$ cat config.mk
export PLATFORM = asap7
export DESIGN_NAME = dfr_run_sequencer
export DESIGN_NICKNAME = d
export VERILOG_FILES = /design/src/rtl/dfr_run_sequencer.sv
export SDC_FILE = /design/constraint.sdc
export NUM_CORES = 1
export LEC_CHECK = 0
export BUFFER_PORTS_ARGS = -buffer_cell BUFx4_ASAP7_75t_R
export CAP_MARGIN = 10
export CELL_PAD_IN_SITES_DETAIL_PLACEMENT = 0
export CELL_PAD_IN_SITES_GLOBAL_PLACEMENT = 1
export CORE_MARGIN = 1.5
export CORE_UTILIZATION = 50
export CORNER = TC
export CTS_CLUSTER_SIZE = 25
export DETAILED_ROUTE_END_ITERATION = 12
export PLACE_DENSITY_LB_ADDON = 0.1
export SETUP_SLACK_MARGIN = 15.0
export SLEW_MARGIN = 30
export SYNTH_ARGS = -nofsm -noshare
export SYNTH_HDL_FRONTEND = slang
export SYNTH_SLANG_ARGS = --single-unit
$ cat constraint.sdc
# times in ps, capacitances in fF
create_clock -name S_AXI_ACLK -period 1470 [get_ports S_AXI_ACLK]
set_clock_uncertainty 5 [all_clocks]
set_input_delay 73.5 -clock S_AXI_ACLK [delete_from_list [all_inputs] [get_ports S_AXI_ACLK]]
set_output_delay 73.5 -clock S_AXI_ACLK [all_outputs]
set_load 2 [all_outputs]
$ cat src/rtl/dfr_run_sequencer.sv
// dfr_run_sequencer: runs init/train/test reservoir phases (start/abort in; busy/phase/done/err out; sample fetch, step req/ack, output write)
module dfr_run_sequencer #(
  parameter int ADDR_WIDTH = 30,
  parameter int CNT_WIDTH  = 32
) (
  input  logic                  S_AXI_ACLK,
  input  logic                  S_AXI_ARESETN,
  input  logic                  start,
  input  logic                  abort,
  input  logic [CNT_WIDTH-1:0]  num_init_samples,
  input  logic [CNT_WIDTH-1:0]  num_train_samples,
  input  logic [CNT_WIDTH-1:0]  num_test_samples,
  input  logic [CNT_WIDTH-1:0]  num_steps_per_sample,
  output logic                  busy,
  output logic [1:0]            phase,
  output logic                  done,
  output logic                  err,
  output logic                  sample_rd_en,
  output logic [ADDR_WIDTH-1:0] sample_addr,
  output logic                  load_sample,
  output logic                  step_req,
  input  logic                  step_ack,
  output logic                  out_wen,
  output logic [ADDR_WIDTH-1:0] out_addr
);
  typedef enum logic [2:0] {IDLE, FETCH, LOAD, STEP, DONE} state_t;
  state_t state_q, state_d;
  logic [1:0] phase_q, phase_d, first_phase, next_phase;
  logic [CNT_WIDTH-1:0] n_init_q, n_init_d, n_train_q, n_train_d, n_test_q, n_test_d, n_steps_q, n_steps_d;
  logic [CNT_WIDTH-1:0] step_cnt_q, step_cnt_d, samp_cnt_q, samp_cnt_d, phase_cnt;
  logic [ADDR_WIDTH-1:0] sample_addr_q, sample_addr_d, out_addr_q, out_addr_d;
  logic err_q, err_d, start_ok, ack, step_last, samp_last;
  always_comb begin
    start_ok = num_steps_per_sample != '0 && (num_init_samples | num_train_samples | num_test_samples) != '0;
    first_phase = num_init_samples != '0 ? 2'd1 : num_train_samples != '0 ? 2'd2 : 2'd3;
    ack = state_q == STEP && step_ack && !abort;
    phase_cnt = phase_q == 2'd1 ? n_init_q : phase_q == 2'd2 ? n_train_q : n_test_q;
    step_last = step_cnt_q == n_steps_q - CNT_WIDTH'(1);
    samp_last = samp_cnt_q == phase_cnt - CNT_WIDTH'(1);
    next_phase = phase_q == 2'd1 && n_train_q != '0 ? 2'd2 : phase_q != 2'd3 && n_test_q != '0 ? 2'd3 : 2'd0;
  end
  always_ff @(posedge S_AXI_ACLK or negedge S_AXI_ARESETN)
    if (!S_AXI_ARESETN) state_q <= IDLE;
    else state_q <= state_d;
  always_comb begin
    state_d = state_q;
    case (state_q)
      IDLE:    state_d = start && start_ok ? FETCH : IDLE;
      FETCH:   state_d = LOAD;
      LOAD:    state_d = STEP;
      STEP:    state_d = ack && step_last ? (samp_last && next_phase == 2'd0 ? DONE : FETCH) : STEP;
      default: state_d = IDLE;
    endcase
    if (abort && state_q != IDLE) state_d = IDLE;
  end
  always_comb begin
    busy = state_q != IDLE;
    done = state_q == DONE;
    sample_rd_en = state_q == FETCH;
    load_sample = state_q == LOAD;
    step_req = state_q == STEP;
    out_wen = ack && phase_q[1];
    phase = phase_q;
    err = err_q;
    sample_addr = sample_addr_q;
    out_addr = out_addr_q;
  end
  always_comb begin
    phase_d = phase_q;
    n_init_d = n_init_q;
    n_train_d = n_train_q;
    n_test_d = n_test_q;
    n_steps_d = n_steps_q;
    step_cnt_d = step_cnt_q;
    samp_cnt_d = samp_cnt_q;
    sample_addr_d = sample_addr_q;
    out_addr_d = out_addr_q;
    err_d = 1'b0;
    if (state_q == IDLE) begin
      err_d = start && !start_ok;
      if (start && start_ok) begin
        n_init_d = num_init_samples;
        n_train_d = num_train_samples;
        n_test_d = num_test_samples;
        n_steps_d = num_steps_per_sample;
        phase_d = first_phase;
        step_cnt_d = '0;
        samp_cnt_d = '0;
        sample_addr_d = '0;
        out_addr_d = '0;
      end
    end else if (abort) phase_d = 2'd0;
    else if (ack) begin
      out_addr_d = phase_q[1] ? out_addr_q + ADDR_WIDTH'(1) : out_addr_q;
      step_cnt_d = step_last ? '0 : step_cnt_q + CNT_WIDTH'(1);
      if (step_last) begin
        sample_addr_d = sample_addr_q + ADDR_WIDTH'(1);
        samp_cnt_d = samp_last ? '0 : samp_cnt_q + CNT_WIDTH'(1);
        phase_d = samp_last ? next_phase : phase_q;
      end
    end
  end
  always_ff @(posedge S_AXI_ACLK or negedge S_AXI_ARESETN)
    if (!S_AXI_ARESETN) begin
      phase_q <= '0;
      n_init_q <= '0;
      n_train_q <= '0;
      n_test_q <= '0;
      n_steps_q <= '0;
      step_cnt_q <= '0;
      samp_cnt_q <= '0;
      sample_addr_q <= '0;
      out_addr_q <= '0;
      err_q <= 1'b0;
    end else begin
      phase_q <= phase_d;
      n_init_q <= n_init_d;
      n_train_q <= n_train_d;
      n_test_q <= n_test_d;
      n_steps_q <= n_steps_d;
      step_cnt_q <= step_cnt_d;
      samp_cnt_q <= samp_cnt_d;
      sample_addr_q <= sample_addr_d;
      out_addr_q <= out_addr_d;
      err_q <= err_d;
    end
endmodule

After elaboration in Yosys (flattened, before gate mapping)

Index checks and enable logic that the tools add are counted.

Bits in registers: 258
Word-level logic and storage cells: 100
Output and inout port bits: 69

Reduce and logical (&&, ||, !) cells: 33
Equality and inequality tests: 11
Add/sub/neg operators: 6
Mux-type cells: 37
Bitwise operators: 2

Operator list:

| cell                    | number |
|---|---|
| $mux W32                | 12 |
| $mux W30                | 9 |
| $reduce_bool A32 Y1     | 6 |
| $add A32 B1 Y32 const B | 2 |
| $eq A32 B32 Y1          | 2 |
| $or A32 B32 Y32         | 2 |
| $sub A32 B1 Y32 const B | 2 |
| $add A30 B1 Y30 const B | 2 |
| $mux W2                 | 9 |
| $pmux W3 S4             | 1 |
| $reduce_and A4 Y1       | 3 |
| $reduce_bool A3 Y1      | 4 |
| $logic_and A1 B1 Y1     | 11 |
| $mux W3                 | 3 |
| $eq A3 B2 Y1 const B    | 2 |
| $reduce_bool A2 Y1      | 3 |
| $ne A2 B2 Y1 const B    | 2 |
| $eq A3 B1 Y1 const B    | 1 |
| $eq A3 B3 Y1 const B    | 1 |
| $logic_not A3 Y1        | 1 |
| $mux W1                 | 3 |
| $reduce_and A3 Y1       | 1 |
| $eq A2 B1 Y1 const B    | 1 |
| $eq A2 B2 Y1 const B    | 1 |
| other kinds (4)         | 5 |

Longest topological paths before layout

Gate-level depths: netlist of the first run.

Word-level depth: 10
Gate-level depth with buffers: 18
Depth with buffers taken out: 11

Worst setup path after synthesis of the first run

Ideal clock, no wire load.

Path kind: flip-flop to flip-flop
From: register samp_cnt_q[0]
To: register samp_cnt_q[31]
Path buffers: 1
Cell stages (with the launch flop): 13
Slack: 850.2 ps
Setup time: 18.8 ps
Data arrival time: 596.0 ps
Cells stage by stage: DFFASRHQNx1 > BUFx6f > OR4x2 > OR3x2 > OR4x2 > OR4x2 > OR5x2 > OR3x1 > OR4x1 > OR3x2 > OR5x1 > XOR2x2 > OA21x2

Cells in the longest elaborated chain, start to end: 6
Elaborated cells between the ends (all ways): 7
Those cells by class: add/sub (1); eq/ne (1); mux (5)

RTL lines:

| what                                                     | line   | RTL |
|---|---|---|
| start, declared                                          | 30     | `logic [CNT_WIDTH-1:0] step_cnt_q, step_cnt_d, samp_cnt_q, samp_cnt_d, phase_cnt;` |
| start signal, assigned                                   | 122    | `samp_cnt_q <= samp_cnt_d;` |
| $add A32 B1 Y32 / $eq A32 B32 Y1 (equally long branches) | 98, 39 |  |
| $mux W32 (*)                                             | 98     | `samp_cnt_d = samp_last ? '0 : samp_cnt_q + CNT_WIDTH'(1);` |
| $mux W32 (*)                                             | 96     | `if (step_last) begin` |
| $mux W32 (*)                                             | 93     | `else if (ack) begin` |
| $mux W32 (*)                                             | 92     | `end else if (abort) phase_d = 2'd0;` |
| $mux W32 (*)                                             | 79     | `if (state_q == IDLE) begin` |

Mark *: on every way between the ends. The rest lies on a longest branch, timed or not. The select of a mux whose other input is x is not followed.
A chain may end at the register's enable or synchronous reset.

Worst setup path in the final report of the first run

From: register phase_q[1] (netlist: phase[1])
To: register samp_cnt_q[21]

Cells in the longest elaborated chain, start to end: 10
Elaborated cells between the ends (all ways): 11
Those cells by class: add/sub (1); eq/ne (3); mux (7)

RTL lines:

| what                   | line | RTL |
|---|---|---|
| start, declared        | 28   | `logic [1:0] phase_q, phase_d, first_phase, next_phase;` |
| start signal, assigned | 116  | `phase_q <= phase_d;` |
| $eq A2 B2 Y1           | 37   | `phase_cnt = phase_q == 2'd1 ? n_init_q : phase_q == 2'd2 ? n_train_q : n_test_q;` |
| $mux W32               | 37   |  |
| $mux W32 (*)           | 37   |  |
| $sub A32 B1 Y32 (*)    | 39   | `samp_last = samp_cnt_q == phase_cnt - CNT_WIDTH'(1);` |
| $eq A32 B32 Y1 (*)     | 39   |  |
| $mux W32 (*)           | 98   |  |
| $mux W32 (*)           | 96   |  |
| $mux W32 (*)           | 93   |  |
| $mux W32 (*)           | 92   |  |
| $mux W32 (*)           | 79   |  |

Marks and branches as above.

==> results.cfg, run 1 <==
[logic_synthesis]
syn-mean-instance-area_um2 = 0.139
yosys_warnings = 1
synth-simple-area-share_pct = 28.1
synth_cell_types = 41
synthesis.area_um2 = 244
synth_xor_area_share_pct = 9.64
yosys_register_bits = 258
ys_seq_area_share_pct = 40.0
synth-adder-area-share_pct = 0
synth.top_cell.area_share_pct = 40.0
synth_comb_area_leader = simple AND/OR/NAND/NOR gates
synth_top_area_cell = DFFASRHQNx1
syn_inst = 1754
synth_area_leaders = DFFASRHQNx1 40%, XNOR2x2 6.8%, AO21x1 5.9%
synth_compound_area_share_pct = 16.3

[place]
hpwl_um = 4570
place_inst = 2292
portBuffers = 201
gp_congestion = 0.605

[clocking]
root_buffer = BUFx8
cts_tree = done
clock_latency_ps = 91
clk_pin_slew_ps = 23
cts_buffer_depth = 3
cts_setup_buffers = 0
htreeDepth = 1
cts_sinks = 258
cts_buffers = 17

[routing]
initialDrtViolationCount = 568
routed_wl_um = 5950
vias_per_cell = 7.83
wl_per_cell_um = 2.55
drc = 0
drtPass1Iterations = 6
vias = 18300
postRouteAntennaNets = 0

[timing]
worst_slew_pin_slew_ps = 204
finalCriticalPeriod_ps = 953
fmax_mhz = 1050
drv_slew = 0
rsz0062_at_grt = no
fin_crit_sh_pct = 64.8
relSlewSlack_pct = 36.2
tns_ps = 0
hold_viol = 0
setup_violations = 0

[global_route]
grt_pass1_vias = 16000
grt.total_usage_pct = 11.0
grt-ovfl-total = 0
grt_max_degree = 133
grt_pass1_wl_um = 9040

[die]
start_util_pct = 50.6
fp.coreArea_um2 = 483
io_pins = 202
die-area_um2 = 631
dieWidth_um = 25.1
rows = 81
die_height_um = 25.1

[worst_setup_path]
critical_path.endpoint_type = register
rrSetupSlack_ps = 517
path_max_fanout = 26
worst_ep_required_time_ps = 1542
critPathKind = register to register
cp.arrival_ps = 1025
cp-start-kind = register

[pwr]
p_total_mw = 1.19
power_density_nw_per_um2 = 4180
ir_drop_uv = 2180
p_leak_nw = 210

[final_layout]
layout_common_cells = 258 x DFFASRHQNx1, 258 x TIEHIx1, 200 x BUFx4, 166 x INVx1, 165 x AO21x1
drive_above_1_share_pct = 29.6
multi_input_area_um2 = 132
diodes = 0
area_delta_synth_final_pct = 16.5
final_core_util_pct = 59.0
fillCellCount = 2587
seqCellArea_um2 = 97.8
fin_cells = 2331
final_nets = 2291

[job]
drv_cap = 0

[run_status]
status = completed

[hold_path]
hold_path_class = input port to register
-- critical path, stage by stage (launching register included) --
cell and delay (ps):
DFFASRHQNx1 132, INVx1 112, AND2x2 83, AOI221x1 56
AND4x1 69, AND4x1 86, AND4x1 48, XNOR2x2 25
AND5x1 38, AND4x1 107, NOR2x1 101, OA211x2 59
-- per-stage QoR --
stage                     setup WS [ps]  hold WS, ps  instance area (um^2)
after CTS                           520         1.97                   282
after floorplan                     850         47.3                   256
after detailed placement            534         63.2                   275
final                               517         3.82                   285
after global placement              541         62.1                   275
after global routing                483       0.0378                   285
-- cell usage after synthesis (all sizes together) --
cell type and count:
AOI22 2, NOR2 117, OR5 33, NOR3 9, AOI21 26, AND2 127, AO22 1, OR2 21
AND3 74, AOI221 13, NAND2 77, TIEHI 1, OAI21 43, AND5 27, AO32 2, AO221 16
AO21 166, AO31 2, OA22 2, OR3 93, NAND3 9, OAI22 1, INV 167, XNOR2 104
OA21 35, XOR2 43, AOI211 12, BUF 93, OA211 40, AND4 54, AO211 2, DFFASRHQN 258
OR4 84
-- worst paths after layout --
kind,startpoint,endpoint,cells past startpoint
min in group asynchronous,S_AXI_ARESETN,step_cnt_q[31],3
min reg2reg,sample_addr[23],sample_addr[23],1
max,phase[1],samp_cnt_q[21],11
min,num_test_samples[24],n_test_q[24],2
max in group asynchronous,S_AXI_ARESETN,sample_addr[25],7
max reg2reg,phase[1],samp_cnt_q[21],11
-- layout make-up --
cell class / instances / area share, %
Multi-Input combinational cell: 1235 / 46.4
Clock inverter: 7 / 0.246
Sequential cell: 258 / 34.3
Tie cell: 258 / 3.96
Timing Repair Buffer: 221 / 8.66
Inverter: 167 / 2.57
Tap cell: 162 / 1.66
Clock buffer: 23 / 2.12
-- report_power, final --
| group | internal, mW | leakage [nW] | total, mW | switching (mW) |
|---|---|---|---|---|
| sequential | 0.265 | 41.7 | 0.345 | 0.0800 |
| combinational | 0.336 | 158 | 0.678 | 0.342 |
| clock | 0.0888 | 10.2 | 0.168 | 0.0793 |
-- registers in the layout (all words and copies together) (netlist names) --
name and count:
out_addr 30, step_cnt_q 32, n_train_q 32, n_init_q 32
phase 2, samp_cnt_q 32, sample_addr 30, n_test_q 32
n_steps_q 32, err 1, state_q 3
-- cell families (layout without fill, tap and decap cells) --
family          count (synthesis)  in the layout
simple gates                  725            725
compound gates                363            363
buf+inv                       260            418
flops                         258            258
xor+xnor                      147            147
other cells                     1            258
-- timing repair --
| item | in CTS | in global routing |
|---|---|---|
| hold endpoints to repair | 45 | 3 |
| gates resized for setup | 0 | 0 |
| hold buffers | 2 | 1 |
-- routing by layer --
layer | vias up | wire, um | GRT usage [%]
M7 | - | 0 | 0
M6 | 0 | 0 | 0
M5 | 0 | 207 | 2.50
M4 | 181 | 710 | 3.73
M3 | 1147 | 2760 | 20.9
M2 | 10200 | 2270 | 26.8
M1 | 6688 | - | -
Power figures use the tool's default switching activity.
==> run 2: changes to the inputs <==
ABC_AREA = 1   (was unset)
CORE_UTILIZATION = 48   (was 50)
clock period = 900 ps   (was 1470 ps; I/O delays follow)
==> results.cfg, run 2 <==
[run_status]
status = completed

[timing]
worst_slack_ps = 130
tns_ps = 0
hold_viol = 0
setup_violations = 0
relSlewSlack_pct = 24.6
holdWs_ps = 1.40
drv_slew = 0
rsz0062_at_grt = no
fmax_mhz = 1300
finalCriticalPeriod_ps = 770
fin_crit_sh_pct = 85.6
worst_slew_pin_slew_ps = 241

[routing]
initialDrtViolationCount = 475
vias = 22800
routed_wl_um = 7590
postRouteAntennaNets = 0
vias_per_cell = 7.27
drc = 0
drtPass1Iterations = 4
wl_per_cell_um = 2.42

[pwr]
power_density_nw_per_um2 = 6160
pwr-share-clk_pct = 12.7
pwr-share-seq_pct = 24.7
p_leak_nw = 257
switching_share_pct = 49.3
internal-power_mw = 1.08
p_comb_share_pct = 62.6
p_sw_mw = 1.05
ir_drop_uv = 2230

[worst_setup_path]
max_stage_delay_ps = 128
startpoint = phase[0]
crit_slowest_cell = DFFASRHQNx1
cp-endpoint = samp_cnt_q[0]
worst-path-buf-inv = 4
cp_num_cells = 18
crit_top_cell = NOR2x1
r2r_start = phase[0]
worst_ep_required_time_ps = 963
cp.arrival_ps = 833
critical_path.endpoint_type = register
path_delay_family = simple AND/OR/NAND/NOR gates
rrSetupSlack_ps = 130
critPathKind = register to register
ff2ff_path_depth = 18
crit_path_cell_trace = INVx11 > NAND2x2 > BUFx3 > NOR2x1 > INVx1 > OAI21x1 > NAND2x1 > NOR2x1 > NAND2x1 > INVx1 > NAND2x1 > NOR3x1 > XOR2x2 > NOR2x1 > NAND3x2 > NOR2x1 > NOR2x2 > OA21x2
cp-start-kind = register
reg2reg_to = samp_cnt_q[0]
path_max_fanout = 27

[logic_synthesis]
synth_area_leaders = DFFASRHQNx1 33%, NOR2x1 9.6%, NAND2x1 6.1%
ys_top_cells_by_count = 367 x INVx1, 323 x NOR2x1, 258 x DFFASRHQNx1
yosys_register_bits = 258
yosys_warnings = 1
synth_most_common_cell = INVx1
synth_cell_types = 40
syn-mean-instance-area_um2 = 0.124
ys_seq_area_share_pct = 33.4
async_flop_share_pct = 100
synthesis.area_um2 = 293
ys.flop_type = DFFASRHQNx1
syn_inst = 2361
synth_top_area_cell = DFFASRHQNx1
synth.top_cell.area_share_pct = 33.4

[global_route]
grt-ovfl-total = 0
grt_pass1_wl_um = 11400
grt_pass1_vias = 20400
grt_max_degree = 92
grt.total_usage_pct = 11.6

[clocking]
root_buffer = BUFx8
htreeDepth = 1
cts_sinks = 258
cts_buffers = 17
clk_pin_slew_ps = 18
cts_tree = done
cts_buffer_depth = 3
clock_latency_ps = 89

[place]
place_inst = 2935
dp_slack_ps = 149
gp_congestion = 0.617
portBuffers = 201
hpwl_um = 5890

[die]
dieWidth_um = 27.7
die_height_um = 27.7
start_util_pct = 48.3
die-area_um2 = 768
fp.coreArea_um2 = 606
rows = 91
io_pins = 202

[final_layout]
drive_above_1_share_pct = 25.2
area_delta_synth_final_pct = 17.9
final_nets = 3082
diodes = 0
final_common_cell = INVx1
layout_common_cells = 366 x INVx1, 323 x NOR2x1, 258 x DFFASRHQNx1, 258 x TIEHIx1, 206 x NAND2x1
fin_cells = 3139

[hold_path]
hold_path_class = input port to async pin

[job]
drv_cap = 0
-- run 2: cell count changes after synthesis, sizes merged, moves of 54 or more --
| cell | delta |
|---|---|
| NOR2 | +225 |
| INV | +205 |
| NAND2 | +141 |
| AND3 | +99 |
| XNOR2 | -84 |
| OAI21 | +79 |
| XOR2 | +69 |
| AOI21 | +65 |
| AND2 | -59 |
| OR3 | -54 |
-- run 2: tightest hold or removal path, cell delays in order --
cell and delay (ps):
BUFx2 13, BUFx2 16, BUFx2 16, BUFx8 25
-- run 2: layout make-up --
type | count | area [um^2]
repair buffers | 401 | 37.1
tie cells | 258 | 11.3
multi-input cells | 1641 | 171
fillers | 3350 | 261
flip-flops and latches | 258 | 97.8
clock inverters | 3 | 0.233
clock buffers | 24 | 6.23
well taps | 182 | 5.31
inverters | 372 | 16.5
-- run 2: timing repair --
item,4_1_cts,5_1_grt
setup buffers,0,0
hold buffers,172,4
hold endpoints to repair,210,4
-- run 2: logic make-up (layout without fill, tap and decap cells) --
group                    after synthesis  in the layout  share of synthesized area (%)
buffers and inverters                461            800                           8.25
AND/OR/NAND/NOR                     1021           1021                           33.8
AO/OA/AOI/OAI                        483            483                           17.1
flip-flops                           258            258                           33.4
adder cells (fa/ha/maj)                5              5                          0.224
other                                  1            258                         0.0149
XOR/XNOR                             132            132                           7.22
-- run 2: worst min-delay path by stage --
stage                        startpoint             end  slack (ps)  cells after the start
2_1_floorplan             S_AXI_ARESETN             err          19                      0
3_3_place_gp               out_addr[18]    out_addr[18]          51                      1
3_5_place_dp               out_addr[18]    out_addr[18]          52                      1
4_1_cts        num_steps_per_sample[25]   n_steps_q[25]         0.2                      4
5_1_grt                   S_AXI_ARESETN   n_steps_q[16]         0.4                      4
6_report                  S_AXI_ARESETN  step_cnt_q[25]           1                      4
-- run 2: per-stage QoR --
stage	utilization (%)	total power, mW	instance area (um^2)
3_5_place_dp	53.7	1.84	326
5_1_grt	57.0	2.21	346
3_3_place_gp	53.4	1.82	324
4_1_cts	56.9	2.13	345
6_report	57.0	2.13	346
2_1_floorplan	-	1.65	304
-- run 2: power groups by stage --
stage                     logic [mW]  clock network [mW]  registers, mW
after floorplan                 1.15                   0          0.502
after global placement          1.29                   0          0.530
after detailed placement        1.31                   0          0.531
after CTS                       1.33               0.273          0.525
after global routing            1.40               0.283          0.532
final                           1.33               0.270          0.526
-- run 2: metal layers --
| metal | routed length, um | global-route usage, % |
|---|---|---|
| M7 | 0 | 0 |
| M6 | 0 | 0 |
| M5 | 214 | 2.10 |
| M4 | 774 | 2.39 |
| M3 | 3380 | 21.6 |
| M2 | 3210 | 31.0 |
==> run 3: changes to the inputs <==
RECOVER_POWER = 100   (was unset)
==> results.cfg, run 3 (same netlist as run 2, synthesis figures left out) <==
[global_route]
grt_pass1_wl_um = 11400
grt_pass1_vias = 20400
grt.total_usage_pct = 11.6
grt_max_degree = 92
grt-ovfl-total = 0

[die]
die_height_um = 27.7
rows = 91
start_util_pct = 48.3
die-area_um2 = 768
io_pins = 202
fp.coreArea_um2 = 606
dieWidth_um = 27.7

[pwr]
p_comb_share_pct = 62.5
power_density_nw_per_um2 = 6160
ir_drop_uv = 2210
switching_share_pct = 49.4
p_leak_nw = 253
p_total_mw = 2.12
pwr-share-seq_pct = 24.8
pwr-share-clk_pct = 12.7
internal-power_mw = 1.07
p_sw_mw = 1.05

[timing]
relSlewSlack_pct = -26.8
finalCriticalPeriod_ps = 814
fmax_mhz = 1230
hold_viol = 0
setup_violations = 0
rsz0062_at_grt = no
fin_crit_sh_pct = 90.5
drv_slew = 161
worst_slew_pin_slew_ps = 406
tns_ps = 0

[worst_setup_path]
path_max_fanout = 27
critical_path.endpoint_type = register
worst_ep_required_time_ps = 958
critPathKind = register to register
cp.arrival_ps = 872
cp-start-kind = register

[final_layout]
final_common_cell = INVx1
drive_above_1_share_pct = 25.0
fillCellCount = 3371
diodes = 0
fin_cells = 3139
area_delta_synth_final_pct = 17.3
final_nets = 3082
layout_common_cells = 370 x INVx1, 324 x NOR2x1, 258 x DFFASRHQNx1, 258 x TIEHIx1, 207 x NAND2x1
stdcell_area_um2 = 344

[clocking]
cts_sinks = 258
cts_tree = done
cts_buffers = 17
cts_buffer_depth = 3
clk_pin_slew_ps = 16
root_buffer = BUFx8
cts_hold_buf = 172
htreeDepth = 1
cts_setup_buffers = 0
clock_latency_ps = 91

[routing]
routed-wl-m4_um = 782
vias_per_cell = 7.27
initialDrtViolationCount = 509
wl_per_cell_um = 2.42
postRouteAntennaNets = 0
drc = 0
routed_wl_um = 7590
routedLengthm2_um = 3210
vias = 22800
m3_length_um = 3390
drtPass1Iterations = 4

[hold_path]
hold_path_class = input port to register

[job]
drv_cap = 0

[place]
placed_area_um2 = 326
place_inst = 2935
portBuffers = 201
gp_congestion = 0.617
hpwl_um = 5890

[run_status]
status = complete, but fails checks
violations = max-slew violations
run 3: cell types whose count changed in the layout (fill, tap and decap cells not counted), moves of 2 or more:
cell,delta
INVx2,-2
BUFx6f,-4
BUFx3,-9
INVx1,+4
BUFx8,-2
BUFx2,+18
BUFx16f,-2
run 3: per-layer routing:
layer / up-vias / track usage [%] / part of all wire, %
M7: - / 0 / 0
M2: 12700 / 31.0 / 42
M1: 8534 / - / -
M6: 0 / 0 / 0
M5: 0 / 2.10 / 2.8
M3: 1426 / 21.6 / 45
M4: 155 / 2.39 / 10
run 3: through the flow:
stage / util, % / worst slack, ps / hold slack [ps]
4_1_cts: 56.9 / 146 / 0.202
3_3_place_gp: 53.4 / 155 / 51.2
2_1_floorplan: - / 350 / 18.8
5_1_grt: 56.7 / 62.0 / 1.44
6_report: 56.7 / 85.8 / 5.39
3_5_place_dp: 53.7 / 149 / 52.0
run 3: area by class of cell:
cell class / instances / area (um^2) / area share (%)
multi-input cells: 1641 / 171 / 49.7
clock buffers: 24 / 6.23 / 1.81
repair buffers: 401 / 35.6 / 10.4
inverters: 372 / 16.4 / 4.78
tie cells: 258 / 11.3 / 3.28
well taps: 182 / 5.31 / 1.54
clock inverters: 3 / 0.233 / 0.0678
flip-flops and latches: 258 / 97.8 / 28.4
run 3: critical path: stages (launching register included):
cell         delay (ps)
DFFASRHQNx1         129
INVx11               20
NAND2x2              77
BUFx2               102
NOR2x1               37
INVx1                21
OAI21x1              20
NAND2x1              24
NOR2x1               22
NAND2x1              32
INVx1                25
NAND2x1              26
NOR3x1               17
XOR2x2               39
NOR2x1               17
NAND3x2              27
INVx1                14
AOI21x1              28
NOR2x1               64
NOR2x2               19
run 3: power by group through the flow:
stage          logic (mW)  clock network (mW)  registers (mW)
6_report             1.32               0.270           0.525
5_1_grt              1.39               0.283           0.531
4_1_cts              1.33               0.273           0.525
3_5_place_dp         1.31                   0           0.531
3_3_place_gp         1.29                   0           0.530
2_1_floorplan        1.15                   0           0.502
run 3: final timing paths:
path                                     startpoint        endpoint  slack (ps)  depth (start not counted)
hold / removal             num_steps_per_sample[25]   n_steps_q[25]           5                          4
setup / recovery                           phase[0]  samp_cnt_q[25]          86                         19
hold reg to reg                        out_addr[18]    out_addr[18]          51                          1
setup reg to reg                           phase[0]  samp_cnt_q[25]          86                         19
max in group asynchronous             S_AXI_ARESETN    n_test_q[16]         603                          6
min in group asynchronous             S_AXI_ARESETN  step_cnt_q[25]          10                          4
